`src/rtl/mips_decode_stage.sv`:
```
// Registered MIPS decode stage: holds one instruction, decodes fields and one-hot class, and stalls on memory/HI-LO hazards.
// Optional: define DECODE_ILLEGAL_TRAP_EN to make illegal words raise a sticky trap instead of transferring.
module mips_decode_stage #(
    parameter int unsigned MULT_CYCLES = 4,
    parameter int unsigned DIV_CYCLES  = 32,
    parameter int unsigned CNT_W       = 6
) (
    input  logic        clk,
    input  logic        reset,
    input  logic        instr_valid,
    input  logic [31:0] instr,
    output logic        instr_ready,
    input  logic        waitrequest,
    input  logic        d_ready,
    output logic        d_valid,
    output logic        stall,
    output logic [4:0]  rs,
    output logic [4:0]  rt,
    output logic [4:0]  rd,
    output logic [4:0]  shamt,
    output logic [15:0] immediate,
    output logic [25:0] address,
    output logic [5:0]  opcode,
    output logic [5:0]  funct,
    output logic [6:0]  op_class,
    output logic        illegal,
    output logic        trap
);

    typedef enum logic [6:0] {
        CLS_NONE   = 7'b0000000,
        CLS_ALU    = 7'b0000001,
        CLS_BRANCH = 7'b0000010,
        CLS_JUMP   = 7'b0000100,
        CLS_LOAD   = 7'b0001000,
        CLS_STORE  = 7'b0010000,
        CLS_MULDIV = 7'b0100000,
        CLS_HILO   = 7'b1000000
    } op_class_e;

    localparam logic [CNT_W-1:0] MULT_LOAD = CNT_W'(MULT_CYCLES);
    localparam logic [CNT_W-1:0] DIV_LOAD  = CNT_W'(DIV_CYCLES);

    logic [31:0]      r_instr;
    op_class_e        r_class;
    logic             r_valid;
    logic             r_illegal;
    logic [CNT_W-1:0] r_cnt;

    op_class_e w_class;
    logic      w_dvalid;
    logic      w_block;
    logic      w_busy;
    logic      w_stall;
    logic      w_xfer;
    logic      w_ready;
    logic      w_accept;
    logic      w_mem;
    logic      w_hilo_dep;

    always_comb begin
        w_class = CLS_NONE;
        case (instr[31:26])
            6'h00: begin
                case (instr[5:0])
                    6'h00, 6'h02, 6'h03, 6'h04, 6'h06, 6'h07,
                    6'h21, 6'h23, 6'h24, 6'h25, 6'h26, 6'h2A, 6'h2B: w_class = CLS_ALU;
                    6'h08, 6'h09:                                   w_class = CLS_JUMP;
                    6'h10, 6'h11, 6'h12, 6'h13:                     w_class = CLS_HILO;
                    6'h18, 6'h19, 6'h1A, 6'h1B:                     w_class = CLS_MULDIV;
                    default:                                        w_class = CLS_NONE;
                endcase
            end
            // REGIMM: the branch flavour lives in the rt field
            6'h01: begin
                case (instr[20:16])
                    5'h00, 5'h01, 5'h10, 5'h11: w_class = CLS_BRANCH;
                    default:                    w_class = CLS_NONE;
                endcase
            end
            6'h02, 6'h03:                             w_class = CLS_JUMP;
            6'h04, 6'h05:                             w_class = CLS_BRANCH;
            6'h06, 6'h07:                             w_class = (instr[20:16] == 5'd0) ? CLS_BRANCH : CLS_NONE;
            6'h09, 6'h0A, 6'h0B, 6'h0C, 6'h0D, 6'h0E, 6'h0F: w_class = CLS_ALU;
            6'h20, 6'h21, 6'h22, 6'h23, 6'h24, 6'h25, 6'h26: w_class = CLS_LOAD;
            6'h28, 6'h29, 6'h2B:                      w_class = CLS_STORE;
            default:                                  w_class = CLS_NONE;
        endcase
    end

`ifdef DECODE_ILLEGAL_TRAP_EN
    logic r_trap;

    always_ff @(posedge clk) begin
        if (reset) begin
            r_trap <= 1'b0;
        end else if (w_dvalid && r_illegal) begin
            r_trap <= 1'b1;
        end
    end

    // The held word stays registered under a trap; only its visibility is masked.
    assign w_dvalid = r_valid & ~r_trap;
    assign w_block  = r_illegal;
    assign trap     = r_trap;
`else
    assign w_dvalid = r_valid;
    assign w_block  = 1'b0;
    assign trap     = 1'b0;
`endif

    assign w_busy     = (r_cnt != '0);
    assign w_mem      = r_class[3] | r_class[4];
    assign w_hilo_dep = r_class[5] | r_class[6];
    assign w_stall    = ~reset & w_dvalid & ((w_mem & waitrequest) | (w_hilo_dep & w_busy));
    assign w_xfer     = w_dvalid & d_ready & ~w_stall & ~w_block;
    assign w_ready    = ~reset & ~trap & (~w_dvalid | w_xfer);
    assign w_accept   = instr_valid & w_ready;

    always_ff @(posedge clk) begin
        if (reset) begin
            r_instr   <= '0;
            r_class   <= CLS_NONE;
            r_valid   <= 1'b0;
            r_illegal <= 1'b0;
            r_cnt     <= '0;
        end else begin
            if (w_accept) begin
                r_instr   <= instr;
                r_class   <= w_class;
                r_illegal <= (w_class == CLS_NONE);
                r_valid   <= 1'b1;
            end else if (w_xfer) begin
                r_valid <= 1'b0;
            end
            // funct bit 1 separates div/divu (0x1A/0x1B) from mult/multu (0x18/0x19)
            if (w_xfer && (r_class == CLS_MULDIV)) begin
                r_cnt <= r_instr[1] ? DIV_LOAD : MULT_LOAD;
            end else if (w_busy) begin
                r_cnt <= r_cnt - CNT_W'(1);
            end
        end
    end

    assign instr_ready = w_ready;
    assign d_valid     = w_dvalid;
    assign stall       = w_stall;
    assign opcode      = r_instr[31:26];
    assign rs          = r_instr[25:21];
    assign rt          = r_instr[20:16];
    assign rd          = r_instr[15:11];
    assign shamt       = r_instr[10:6];
    assign funct       = r_instr[5:0];
    assign immediate   = r_instr[15:0];
    assign address     = r_instr[25:0];
    assign op_class    = r_class;
    assign illegal     = r_illegal;

endmodule

```
`config.mk`:
```
export PLATFORM = ihp-sg13g2
export DESIGN_NAME = mips_decode_stage
export DESIGN_NICKNAME = d
export VERILOG_FILES = /design/src/rtl/mips_decode_stage.sv
export SDC_FILE = /design/constraint.sdc
export NUM_CORES = 1
export LEC_CHECK = 0
export BUFFER_PORTS_ARGS = -buffer_cell sg13g2_buf_2
export CORE_MARGIN = 20
export CORE_UTILIZATION = 44
export CTS_BUF_LIST = sg13g2_buf_16
export DETAILED_ROUTE_END_ITERATION = 6
export PLACE_DENSITY = 0.78
export SYNTH_ARGS = -nofsm -noshare
export SYNTH_HDL_FRONTEND = slang
export SYNTH_SLANG_ARGS = --single-unit
```
`constraint.sdc`:
```
create_clock -name clk -period 1.3 [get_ports clk]
set_clock_uncertainty 0.2 [all_clocks]
set_input_delay 0 -clock clk [delete_from_list [all_inputs] [get_ports clk]]
set_output_delay 0 -clock clk [all_outputs]
set_load 0.02 [all_outputs]
```
`ihp-sg13g2_excerpts/config.mk`:
```
# Some lines of ihp-sg13g2/config.mk
# A value set with ?= is a default, which the design's own settings replace.
export DONT_USE_CELLS += \
sg13g2_lgcp_1 \
sg13g2_sighold \
sg13g2_slgcp_1 \
sg13g2_dfrbp_2
export IO_PLACER_V ?= Metal2
export IO_PLACER_H ?= Metal3
export CORE_MARGIN ?= 17.5
export PLACE_DENSITY ?= 0.65
export MIN_ROUTING_LAYER    ?= Metal2
export MAX_ROUTING_LAYER    ?= Metal5
```
`ihp-sg13g2_excerpts/tech.lef`:
```
# Some lines of ihp-sg13g2/lef/sg13g2_tech.lef
LAYER Metal2
  TYPE ROUTING ;
  DIRECTION VERTICAL ;
  PITCH 0.48 ;
  WIDTH 0.20 ;
END Metal2
LAYER Metal3
  TYPE ROUTING ;
  DIRECTION HORIZONTAL ;
  PITCH 0.42 ;
  WIDTH 0.20 ;
END Metal3
LAYER Metal4
  TYPE ROUTING ;
  DIRECTION VERTICAL ;
  PITCH 0.48 ;
  WIDTH 0.20 ;
END Metal4
LAYER Metal5
  TYPE ROUTING ;
  DIRECTION HORIZONTAL ;
  PITCH 0.42 ;
  WIDTH 0.20 ;
END Metal5
# Some lines of ihp-sg13g2/lef/sg13g2_stdcell.lef
SITE CoreSite
  CLASS CORE ;
  SIZE 0.48 BY 3.78 ;
END CoreSite
```
`ihp-sg13g2_excerpts/setRC.tcl`:
```
# Some lines of ihp-sg13g2/setRC.tcl
# kohm/um and pF/um, for estimates until the routed wires are extracted.
set_layer_rc -layer Metal2 -resistance 2.53519E-03 -capacitance 1.69121E-04
set_layer_rc -layer Metal3 -resistance 1.54329E-03 -capacitance 1.82832E-04
set_layer_rc -layer Metal4 -resistance 6.31424E-04 -capacitance 1.66454E-04
set_layer_rc -layer Metal5 -resistance 6.84051E-04 -capacitance 8.57431E-05
set_wire_rc -signal -resistance 2.07259E-03 -capacitance 1.73072E-04
set_wire_rc -clock -resistance 2.48603E-03 -capacitance 1.44812E-04
```
`ihp-sg13g2_excerpts/cells.lib`:
```
/* Excerpt of the cell library that the flow read, with its values unchanged. Cells: for some kinds
   of gate, the type with the most instances after synthesis of run 1. Some cells of the worst setup
   path after synthesis of run 1 are included. Some of that path's arcs have their delay table, in
   full. Where several tables fit an arc's edges, the slowest sets its delay; tables that set no
   delay on this path are left out. Other cells, attributes and tables are omitted. */
/* ihp-sg13g2/lib/sg13g2_stdcell_typ_1p20V_25C.lib */
library (sg13g2_stdcell_typ_1p20V_25C) {
  delay_model : table_lookup;
  capacitive_load_unit (1,pf);
  leakage_power_unit : "1pW";
  time_unit : "1ns";
  voltage_unit : "1V";
  nom_temperature : 25;
  nom_voltage : 1.2;
  operating_conditions (sg13g2_stdcell_typ_1p20V_25C) {
    process : 1;
    temperature : 25;
    voltage : 1.2;
  }
  lu_table_template (TIMING_DELAY_7x7ds1) {
    variable_1 : input_net_transition;
    variable_2 : total_output_net_capacitance;
  }
  cell (sg13g2_a21o_2) {
    area : 14.5152;
    pin (X) {
      direction : "output";
      function : "((A1*A2)+B1)";
      timing () {
        related_pin : "A1";
        timing_sense : positive_unate;
        timing_type : combinational;
        when : "!B1";
        cell_rise (TIMING_DELAY_7x7ds1) {
          index_1 ("0.0186, 0.0966, 0.174, 0.3294, 0.6408, 1.263, 2.5074");
          index_2 ("0.001, 0.0468, 0.078, 0.1296, 0.216, 0.36, 0.6");
          values ( \
            "0.086373, 0.163742, 0.207895, 0.279991, 0.399906, 0.599456, 0.931695", \
            "0.124011, 0.201969, 0.246074, 0.318142, 0.438135, 0.637688, 0.96962", \
            "0.15128, 0.230672, 0.274911, 0.34687, 0.466813, 0.66628, 0.998691", \
            "0.191153, 0.274413, 0.318119, 0.390122, 0.510228, 0.709647, 1.04166", \
            "0.247527, 0.33768, 0.38157, 0.453184, 0.572455, 0.771803, 1.10415", \
            "0.322095, 0.427355, 0.471834, 0.543066, 0.661194, 0.859911, 1.19127", \
            "0.417201, 0.544428, 0.592825, 0.664228, 0.783333, 0.980771, 1.31165" \
          );
        }
      }
    }
    pin (A1) {
      direction : "input";
      capacitance : 0.00289873;
    }
    pin (A2) {
      direction : "input";
      capacitance : 0.00289238;
    }
    pin (B1) {
      direction : "input";
      capacitance : 0.00274853;
    }
  }
  cell (sg13g2_a21oi_1) {
    area : 9.072;
    cell_leakage_power : 114.477;
    pin (Y) {
      direction : "output";
      function : "!((A1*A2)+B1)";
    }
    pin (A1) {
      direction : "input";
      capacitance : 0.00301392;
    }
    pin (A2) {
      direction : "input";
      capacitance : 0.00304949;
    }
    pin (B1) {
      direction : "input";
      capacitance : 0.00287829;
    }
  }
  cell (sg13g2_buf_1) {
    area : 7.2576;
    cell_leakage_power : 110.317;
    pin (X) {
      direction : "output";
      function : "A";
    }
    pin (A) {
      direction : "input";
      capacitance : 0.00226339;
    }
  }
  cell (sg13g2_buf_8) {
    area : 23.5872;
    pin (X) {
      direction : "output";
      function : "A";
      timing () {
        related_pin : "A";
        timing_sense : positive_unate;
        timing_type : combinational;
        cell_rise (TIMING_DELAY_7x7ds1) {
          index_1 ("0.0186, 0.0966, 0.174, 0.3294, 0.6408, 1.263, 2.5074");
          index_2 ("0.001, 0.1872, 0.312, 0.5184, 0.864, 1.44, 2.4");
          values ( \
            "0.0558704, 0.128711, 0.172578, 0.244419, 0.365035, 0.565099, 0.898737", \
            "0.0936785, 0.167695, 0.211413, 0.283443, 0.403843, 0.604508, 0.938082", \
            "0.118276, 0.194256, 0.23788, 0.309986, 0.430223, 0.630608, 0.964049", \
            "0.153844, 0.234287, 0.277558, 0.348997, 0.468887, 0.668695, 1.00243", \
            "0.202884, 0.292883, 0.335451, 0.406911, 0.526009, 0.725633, 1.05896", \
            "0.269509, 0.377137, 0.419155, 0.489546, 0.608051, 0.806617, 1.13888", \
            "0.359444, 0.487487, 0.536873, 0.606497, 0.725066, 0.923544, 1.25452" \
          );
        }
      }
    }
    pin (A) {
      direction : "input";
      capacitance : 0.00856578;
    }
  }
  cell (sg13g2_dfrbpq_1) {
    area : 48.9888;
    cell_leakage_power : 510.516;
    pin (Q) {
      direction : "output";
      function : "IQ";
    }
    pin (CLK) {
      direction : "input";
      capacitance : 0.00276968;
    }
    pin (D) {
      direction : "input";
      capacitance : 0.00141962;
    }
    pin (RESET_B) {
      direction : "input";
      capacitance : 0.00508666;
    }
    ff (IQ,IQN) {
      clear : "RESET_B'";
      clocked_on : "CLK";
      next_state : "D";
    }
  }
  cell (sg13g2_nand2_1) {
    area : 7.2576;
    cell_leakage_power : 81.2456;
    pin (Y) {
      direction : "output";
      function : "!(A*B)";
    }
    pin (A) {
      direction : "input";
      capacitance : 0.00288593;
    }
    pin (B) {
      direction : "input";
      capacitance : 0.00297812;
    }
  }
  cell (sg13g2_nor4_2) {
    area : 21.7728;
    pin (Y) {
      direction : "output";
      function : "!(A+B+C+D)";
      timing () {
        related_pin : "A";
        timing_sense : negative_unate;
        timing_type : combinational;
        cell_rise (TIMING_DELAY_7x7ds1) {
          index_1 ("0.0186, 0.0966, 0.174, 0.3294, 0.6408, 1.263, 2.5074");
          index_2 ("0.001, 0.0468, 0.078, 0.1296, 0.216, 0.36, 0.6");
          values ( \
            "0.111204, 0.386114, 0.570494, 0.875226, 1.38517, 2.23498, 3.65122", \
            "0.13666, 0.41212, 0.597162, 0.9026, 1.41326, 2.26325, 3.67965", \
            "0.153314, 0.431654, 0.616906, 0.92241, 1.43355, 2.28362, 3.69974", \
            "0.175937, 0.465974, 0.651832, 0.95763, 1.47227, 2.31937, 3.73643", \
            "0.202236, 0.523651, 0.715443, 1.02435, 1.53574, 2.3867, 3.80406", \
            "0.226634, 0.61119, 0.819002, 1.14323, 1.66535, 2.51877, 3.93516", \
            "0.251214, 0.738489, 0.981652, 1.3404, 1.89618, 2.77534, 4.20275" \
          );
        }
      }
    }
    pin (A) {
      direction : "input";
      capacitance : 0.00575888;
    }
    pin (B) {
      direction : "input";
      capacitance : 0.00571716;
    }
    pin (C) {
      direction : "input";
      capacitance : 0.00567206;
    }
    pin (D) {
      direction : "input";
      capacitance : 0.00553397;
    }
  }
}
```
# Use of the excerpt's cells after synthesis of run 1

Cells by type:

| library cell                  | count | area (um2) |
|---|---|---|
| nand2_1                       | 77    | 558.8 |
| buf_1                         | 49    | 355.6 |
| a21oi_1                       | 48    | 435.5 |
| dfrbpq_1                      | 47    | 2302.5 |
| buf_8                         | 3     | 70.8 |
| nor4_2                        | 1     | 21.8 |
| a21o_2                        | 1     | 14.5 |
| types not in the excerpt (24) | 87    | 827.3 |
| total                         | 313   | 4586.8 |

# Slew, load and delay along the worst setup path after synthesis of run 1

Ideal clock, no wire load.

Kind: reg2reg
Clock arrival at the launching flip-flop: 0.0000 ns

Arc by arc:

| library cell | timing arc | transitions  | input slew (ns) | load capacitance (pF) | cell delay (ns) |
|---|---|---|---|---|---|
| dfrbpq_1     | CLK to Q   | rise to fall | 0.0000          | 0.0208                | 0.1938 |
| nor4_2       | A to Y     | fall to rise | 0.0714          | 0.0173                | 0.2263 |
| a21o_2       | A1 to X    | rise to rise | 0.2054          | 0.0145                | 0.1830 |
| and3_2       | B to X     | rise to rise | 0.0522          | 0.0114                | 0.1553 |
| buf_8        | A to X     | rise to rise | 0.0500          | 0.0442                | 0.0881 |
| mux2_1       | S to X     | rise to fall | 0.0365          | 0.0028                | 0.1517 |
| nor2_1       | B to Y     | fall to rise | 0.0351          | 0.0014                | 0.0428 |

Arrival: 1.0410 ns
Data required time: 0.9780 ns
Slack: -0.0630 ns

==> run_results.csv, run 1 <==
group,metric,value,unit
setup_path,cp.required,1.13,ns
outcome,violations,"hold timing, setup timing",
global_routing,grt_pass1_vias,2675,
final_layout,finalNonFillerCells,513,
synth,ys.warnings.count,1,
die,core_area,10000,µm²
synth,ys_ff_latch,47,
clock_network,clkLatencyLatePin,0.16,ns
sta,finalWorstPathRequiredPeriod,1.34,ns
detailed_routing,wl_metal4,333,µm
detailed_routing,final_antenna_net_count,0,
global_routing,grt_pass1_wl,18.7,mm
job,cap_violations,0,
final_layout,layout-drive-gt1-share,0.425,
placed_design,dp_cells,452,
placed_design,place_ws,-0.0488,ns
detailed_routing,wl_metal2,7.86,mm
sta,drv_fanout,0,
final_layout,antenna_cells,0,
synth,synth_area,4590,µm²
detailed_routing,drt_iter0_markers,142,
setup_path,cp-start-kind,"register",
clock_network,cts_buffer_depth,2,
sta,hold_viol,6,
die,die_x,142,µm
placed_design,io_buffer_count,121,
sta,fmaxAchievable,0.747,GHz
die,pin_count,123,
final_layout,area_delta_synth_final,62.0,%
clock_network,cts_sinks,47,
final_layout,most-common-layout-cells,"126 x buf_2, 47 x tiehi, 45 x dfrbpq_1",
setup_path,cp-end-kind,"register",
sta,tightestPinTransition,0.254,ns
outcome,outcome,"finished with violations",
sta,finalSetupViolCount,26,
die,initial_core_util,0.459,
sta,max_slew_margin,0.899,
final_layout,final.fill_count,397,
clock_network,cts_made_buffers,9,
final_layout,fin_nets,551,
synth,yosys.cell_types.count,31,
power,p_total,4.47,mW
hold_path,worstHoldStart,"reset",
hold_path,hold_class,"input port to register",
sta,hold_slack,-0.00487,ns
sta,setup_slack,-0.0378,ns
sta,grt_setup_unrepaired,"yes",
synth,synth.avg_cell_area,14.7,µm²
global_routing,antenna_found_initial,0,
setup_path,startpoint,"r_cnt[3]$_SDFFE_PP0P_",
setup_path,crit_arrival,1.16,ns
final_layout,mostFrequentLayoutCell,"buf_2",
die,dieArea,20200,µm²
detailed_routing,drcViolationCount,0,
clock_network,htree_levels,3,
die,die_y,142,µm
placed_design,post-dp-hpwl,9.33,mm
global_routing,grt_use_total,0.0842,
clock_network,clkTransAtPathRegs,0.02,ns
power,ir_drop,6210,µV
final_layout,regArea,2310,µm²
die,rows,26,
die,taps,0,
detailed_routing,via_count,2701,
detailed_routing,dr.pass1.iters,4,
sta,drv_slew,0,
final_layout,fin_util,0.743,
detailed_routing,avgViaCountPerCell,5.27,
placed_design,gp_congestion,0.571,
setup_path,cp_max_fo,8,
setup_path,r2r_start,"r_cnt[3]$_SDFFE_PP0P_",
clock_network,cts_root_buf,"buf_16",
setup_path,r2r_slack,-0.04,ns
final_layout,multi_input_area,2010,µm²
detailed_routing,metal3_length,4.81,mm
detailed_routing,avgRoutedWirePerCell,25.4,µm
synth,ys_seq_area_frac,0.502,
synth,synth_cells,313,
power,p_per_area,602,nW/µm²
power,leakagePower,238,nW
sta,fin_crit_sh,1.03,
detailed_routing,wl,13.0,mm
clock_network,cts_tree,"built",
global_routing,grt_start_max_net_pins,9,
global_routing,overflow,0,
setup_path,critPathKind,"register to register",
==> registers in the layout, indices dropped and copies added, names as in the netlist <==
register and count:
r_instr 32, r_cnt 6, d_valid 1, illegal 1, op_class 7
==> synthesized netlist by cell type <==
cell type	count	share of area
buf_2	3	0.0059
and3_1	1	0.0028
nand2b_1	3	0.0059
buf_4	2	0.0063
a21o_1	3	0.0083
buf_8	3	0.015
nor4_1	2	0.0047
tiehi	1	0.0016
nor3_1	7	0.014
tielo	1	0.0016
nor2b_1	4	0.0079
nor4_2	1	0.0047
nand3b_1	2	0.0055
nand2_1	77	0.12
inv_1	12	0.014
and3_2	1	0.0028
nand3_1	5	0.0099
and2_1	7	0.014
nor2_1	10	0.016
a21o_2	1	0.0032
dfrbpq_1	47	0.50
or3_1	1	0.0028
a21oi_1	48	0.095
and4_1	2	0.0063
a221oi_1	2	0.0063
mux2_1	3	0.012
or2_1	1	0.0020
buf_1	49	0.078
o21ai_1	8	0.016
nand4_1	5	0.012
a22oi_1	1	0.0024
==> layer usage <==
layer / track usage / part of all wire
Metal3: 0.110 / 0.37
Metal4: 0 / 0.026
Metal2: 0.244 / 0.60
Metal5: 0 / 0
==> critical path, cell delays in order, from the launching register on <==
cell and delay (ns):
dfrbpq_2 0.18, nor4_2 0.17, a21o_2 0.16, and3_2 0.16, buf_8 0.10, buf_16 0.08, nand2_2 0.06, a21oi_2 0.08
==> cell families (layout without fill, tap and decap cells) <==
logic type,Yosys count,in the layout,share of synthesized area
multiplexers,3,3,0.0119
buffers and inverters,69,223,0.119
AO/OA/AOI/OAI,63,63,0.131
AND/OR/NAND/NOR,129,129,0.233
flip-flops,47,47,0.502
other,2,48,0.00316
==> per-stage QoR <==
stage          setup TNS (ns)  hold slack, ns  area, µm²
2_1_floorplan          -0.232         -0.0983       4980
3_3_place_gp                0         -0.0293       5880
3_5_place_dp           -0.675         -0.0276       5880
4_1_cts                -0.266         0.00153       7160
5_1_grt                 -3.08          0.0297       7430
6_report               -0.328        -0.00487       7430
==> cell type report <==
type | count | area share
Sequential cell | 47 | 0.310
Timing Repair Buffer | 201 | 0.308
Multi-Input combinational cell | 195 | 0.270
Clock buffer | 9 | 0.0549
Tie cell | 48 | 0.0469
Inverter | 12 | 0.00904
Clock inverter | 1 | 0.000733
==> power by group <==
| group | internal [mW] | switching, mW |
|---|---|---|
| registers | 2.11 | 0.0509 |
| logic | 0.414 | 0.449 |
| clock network | 1.01 | 0.439 |
==> final timing paths <==
check | to | depth (start not counted)
min | r_instr[17]$_SDFFE_PP0P_ | 3
min reg2reg | r_instr[30]$_SDFFE_PP0P_ | 2
max | r_instr[26]$_SDFFE_PP0P_ | 7
max reg2reg | r_instr[26]$_SDFFE_PP0P_ | 7
==> timing repair <==
action                                 4_1_cts  5_1_grt
setup endpoints to repair                   34       44
pin swaps                                   21       30
setup buffers                                5        9
gates resized for setup                     32       44
endpoints found under the hold margin       41        0
hold buffers                                38        0
Note: power is estimated with default switching activity, not from simulation.
==> inputs of run 2 (changes only) <==
Settings changed: CORE_UTILIZATION 44 to 45, PLACE_DENSITY 0.78 to 0.76.
Clock period 1.3 ns to 1.4 ns, I/O delays scaled along.
==> run_results.csv, run 2 (synthesis results as in run 1) <==
group,metric,value,unit
die,core_area,9910,µm²
global_routing,antenna_found_initial,0,
setup_path,crit_path_top_delay_cell,"dfrbpq_2",
clock_network,cts_tree,"built",
detailed_routing,drcViolationCount,0,
final_layout,largest_reg_flops,32,
sta,fmaxAchievable,0.748,GHz
clock_network,htree_levels,3,
placed_design,dp_cells,450,
sta,tightestPinTransition,0.214,ns
sta,max_slew_margin,0.915,
die,dieArea,19900,µm²
sta,hold_slack,0.0770,ns
detailed_routing,final_antenna_net_count,0,
clock_network,cts_root_buf,"buf_16",
final_layout,final.fill_count,462,
final_layout,area_delta_synth_final,50.8,%
hold_path,worstHoldStart,"d_ready",
power,leakagePower,245,nW
placed_design,place_ws,0.0368,ns
global_routing,overflow,0,
detailed_routing,via_count,2579,
final_layout,multi_input_area,1750,µm²
sta,finalWorstPathRequiredPeriod,1.34,ns
setup_path,crit_buf_inv,2,
setup_path,rr_endpoint,"r_instr[14]$_SDFFE_PP0P_",
clock_network,clkLatencyLatePin,0.16,ns
hold_path,hold_depth,6,
final_layout,fin_util,0.698,
die,initial_core_util,0.463,
detailed_routing,avgViaCountPerCell,5.13,
placed_design,io_buffer_count,121,
setup_path,r2r_start,"r_cnt[0]$_SDFFE_PP0P_",
global_routing,grt_start_max_net_pins,9,
detailed_routing,drt_iter0_markers,120,
job,cap_violations,0,
final_layout,layout-drive-gt1-share,0.300,
sta,setup_slack,0.0622,ns
setup_path,crit_arrival,1.17,ns
setup_path,cp-end-kind,"register",
clock_network,cts_buffer_depth,2,
detailed_routing,wl,12.0,mm
final_layout,most-common-layout-cells,"123 x buf_2, 76 x nand2_1, 47 x tiehi",
power,p_total,3.98,mW
hold_path,hold_path_end,"r_cnt[5]$_SDFFE_PP0P_",
detailed_routing,dr.pass1.iters,4,
die,pin_count,123,
setup_path,cp.required,1.23,ns
outcome,outcome,"finished, final reports clean",
setup_path,critical-path-max-stage-delay,0.18,ns
setup_path,reg2reg_depth,7,
final_layout,largest-register,"r_instr",
sta,finalSetupViolCount,0,
power,p_per_area,576,nW/µm²
sta,drv_slew,0,
die,taps,0,
die,rows,26,
clock_network,clkTransAtPathRegs,0.02,ns
die,die_x,141,µm
global_routing,grt_pass1_vias,2528,
global_routing,grt_use_total,0.0807,
final_layout,finalNonFillerCells,503,
sta,fin_crit_sh,0.956,
detailed_routing,avgRoutedWirePerCell,23.8,µm
setup_path,r2r_slack,0.06,ns
final_layout,fin_nets,541,
die,die_y,141,µm
sta,drv_fanout,0,
global_routing,grt_pass1_wl,17.5,mm
final_layout,antenna_cells,0,
final_layout,mostFrequentLayoutCell,"buf_2",
setup_path,cp_max_fo,8,
setup_path,path_cells,"nor4_2 -> a21o_2 -> and3_2 -> buf_8 -> buf_8 -> nand2_1 -> a21oi_1",
setup_path,crit_top_cell,"buf_8",
clock_network,cts_sinks,47,
final_layout,regArea,2300,µm²
placed_design,gp_congestion,0.544,
placed_design,post-dp-hpwl,9.12,mm
setup_path,cp-start-kind,"register",
clock_network,cts_made_buffers,9,
power,ir_drop,9660,µV
setup_path,critPathKind,"register to register",
sta,hold_viol,0,
setup_path,critPathTopFamily,"simple AND/OR/NAND/NOR gates",
hold_path,hold_class,"input port to register",
-- run 2: repair_timing --
| item | 4_1_cts | 5_1_grt |
|---|---|---|
| endpoints found under the hold margin | 42 | 0 |
| setup endpoints to repair | 0 | 35 |
| setup buffers | 0 | 9 |
| hold buffers | 34 | 0 |
| resized for setup | 0 | 7 |
-- run 2: how the worst max path moves through the flow --
stage | to | start | depth (start not counted) | slack, ns
final | r_instr[14]$_SDFFE_PP0P_ | r_cnt[0]$_SDFFE_PP0P_ | 7 | 0.06
after global routing | illegal$_SDFFE_PP0P_ | op_class[4]$_SDFFE_PP0P_ | 6 | -0.003
after CTS | r_instr[21]$_SDFFE_PP0P_ | op_class[4]$_SDFFE_PP0P_ | 7 | 0.02
after detailed placement | r_instr[12]$_SDFFE_PP0P_ | op_class[4]$_SDFFE_PP0P_ | 7 | 0.04
after global placement | op_class[2]$_SDFFE_PP0P_ | op_class[4]$_SDFFE_PP0P_ | 6 | 0.05
after floorplan | op_class[2]$_SDFFE_PP0P_ | r_cnt[0]$_SDFFE_PP0P_ | 6 | 0.04
-- run 2: layout make-up --
| type | count | share of cell area |
|---|---|---|
| flip-flops and latches | 47 | 0.333 |
| inverters | 12 | 0.00945 |
| clock buffers | 9 | 0.0590 |
| clock inverters | 1 | 0.000787 |
| multi-input cells | 195 | 0.254 |
| tie cells | 48 | 0.0504 |
| repair buffers | 191 | 0.293 |
-- run 2: layer usage --
layer	share of wire	global-route usage	up-vias	wire length (µm)
Metal5	0	0	-	0
Metal4	0.017	0	0	201
Metal3	0.39	0.106	34	4710
Metal2	0.59	0.233	1183	7060
Metal1	-	-	1362	-
-- run 2: power breakdown --
group | switching [mW] | internal, mW | total, mW
combinational | 0.346 | 0.292 | 0.638
clock | 0.403 | 0.935 | 1.34
sequential | 0.0479 | 1.96 | 2.00
-- run 2: through the flow --
stage / TNS, ns / area, µm²
after floorplan: 0 / 4920
after global placement: 0 / 5850
after detailed placement: 0 / 5850
after CTS: 0 / 6810
after global routing: -0.00557 / 6910
final: 0 / 6910
-- run 2: worst min-delay path, delay by kind of cell --
kind                   cells  cell delay, ns
buffers and inverters      1            0.06
multiplexers               1            0.10
AND/OR/NAND/NOR            4            0.23
==> inputs of run 3 (changes only) <==
Settings changed: RECOVER_POWER set to 50.
==> run_results.csv, run 3 (synthesis results as in run 1) <==
group,metric,value,unit
die,rows,26,
global_routing,grt_pass1_vias,2528,
sta,hold_viol,0,
setup_path,critical-path-max-stage-delay,0.18,ns
outcome,outcome,"finished, final reports clean",
sta,drv_fanout,0,
detailed_routing,wl,11.9,mm
placed_design,gp_congestion,0.544,
power,p_per_area,582,nW/µm²
global_routing,grt_start_max_net_pins,9,
clock_network,cts_root_buf,"buf_16",
detailed_routing,via_count,2547,
detailed_routing,drcViolationCount,0,
sta,finalSetupViolCount,0,
sta,fmaxAchievable,0.749,GHz
detailed_routing,avgRoutedWirePerCell,23.7,µm
clock_network,cts_made_buffers,9,
die,core_area,9910,µm²
final_layout,regArea,2300,µm²
global_routing,antenna_found_initial,0,
final_layout,most-common-layout-cells,"87 x buf_1, 76 x nand2_1, 61 x buf_2",
sta,tightestPinTransition,0.211,ns
setup_path,cp-end-kind,"register",
final_layout,largest-register,"r_instr",
setup_path,path_cells,"nor4_2 -> a21o_2 -> and3_2 -> buf_8 -> buf_8 -> nand2_1 -> a21oi_1",
sta,finalWorstPathRequiredPeriod,1.34,ns
setup_path,r2r_slack,0.06,ns
final_layout,mostFrequentLayoutCell,"buf_1",
global_routing,grt_pass1_wl,17.5,mm
clock_network,htree_levels,3,
detailed_routing,drt_iter0_markers,117,
clock_network,cts_buffer_depth,2,
sta,max_slew_margin,0.916,
power,p_comb_frac,0.156,
final_layout,largest_reg_flops,32,
die,die_x,141,µm
hold_path,hold_class,"input port to register",
clock_network,clkTransAtPathRegs,0.02,ns
global_routing,overflow,0,
job,cap_violations,0,
final_layout,layout-drive-gt1-share,0.177,
setup_path,crit_top_cell,"buf_8",
placed_design,dp_cells,450,
die,initial_core_util,0.463,
detailed_routing,final_antenna_net_count,0,
power,ir_drop,11900,µV
placed_design,io_buffer_count,121,
clock_network,cts_sinks,47,
final_layout,finalNonFillerCells,503,
power,internal-power,3.16,mW
power,p_total,3.96,mW
power,p_seq_frac,0.505,
power,leakagePower,244,nW
clock_network,cts_tree,"built",
final_layout,area_delta_synth_final,48.3,%
final_layout,fin_nets,541,
die,die_y,141,µm
setup_path,crit_arrival,1.16,ns
sta,drv_slew,0,
global_routing,grt_use_total,0.0807,
final_layout,antenna_cells,0,
setup_path,critPathTopFamily,"simple AND/OR/NAND/NOR gates",
power,clock_power_share,0.338,
setup_path,cp.required,1.23,ns
final_layout,final.fill_count,496,
power,p_switching,0.797,mW
power,switching_share,0.201,
die,taps,0,
final_layout,multi_input_area,1750,µm²
clock_network,clkLatencyLatePin,0.16,ns
setup_path,cp_max_fo,8,
sta,fin_crit_sh,0.954,
placed_design,post-dp-hpwl,9.12,mm
setup_path,crit_buf_inv,2,
sta,setup_tns,0,ns
setup_path,cp-start-kind,"register",
setup_path,crit_path_top_delay_cell,"dfrbpq_2",
detailed_routing,avgViaCountPerCell,5.06,
die,dieArea,19900,µm²
setup_path,critPathKind,"register to register",
detailed_routing,dr.pass1.iters,4,
die,pin_count,123,
[run 3: stage by stage]
step                      hold WS, ns  worst slack (ns)  area (µm²)  utilization
after CTS                      0.0265            0.0199        6810        0.688
after detailed placement      -0.0231            0.0368        5850        0.590
after global routing           0.0845          -0.00290        6800        0.687
after global placement        -0.0305            0.0508        5850        0.590
after floorplan               -0.0983            0.0370        4920            -
final                          0.0767            0.0641        6800        0.687
[run 3: worst paths after layout]
kind,startpoint,endpoint,cells after the start
worst min register to register,r_instr[31]$_SDFFE_PP0P_,r_instr[31]$_SDFFE_PP0P_,2
worst min-delay path,d_ready,r_cnt[5]$_SDFFE_PP0P_,6
worst max register to register,r_cnt[0]$_SDFFE_PP0P_,r_instr[14]$_SDFFE_PP0P_,7
worst max-delay path,r_cnt[0]$_SDFFE_PP0P_,r_instr[14]$_SDFFE_PP0P_,7
[run 3: final cells by class]
type,instances,area share
tie,48,0.0512
multi-input combinational,195,0.258
clock inverter,1,0.000800
timing repair buffer,191,0.282
inverter,12,0.00960
clock buffer,9,0.0600
sequential,47,0.339
[run 3: tightest hold or removal path: stages]
cell and delay (ns):
buf_2 0.06, nor2b_1 0.07, nand4_1 0.06, nor2_1 0.07, mux2_1 0.10, nor2_1 0.03
[run 3: what timing repair did]
action / CTS / global route
setup endpoints to repair: 0 / 35
hold buffers: 34 / 0
gates resized for setup: 0 / 7
setup buffers: 0 / 9
hold endpoints to repair: 42 / 0
[run 3: power by group through the flow]
stage          logic, mW  clock network [mW]  registers (mW)
2_1_floorplan      0.317                   0            2.04
3_3_place_gp       0.549                   0            2.01
3_5_place_dp       0.564                   0            2.01
4_1_cts            0.624                1.36            2.00
5_1_grt            0.674                1.41            2.01
6_report           0.620                1.34            2.00
[run 3: layer usage]
metal   up-vias  GRT usage  routed length, µm
Metal2     1139      0.233               6970
Metal3       47      0.106               4690
Metal1     1361          -                  -
Metal5        -          0                  0
Metal4        0          0                269
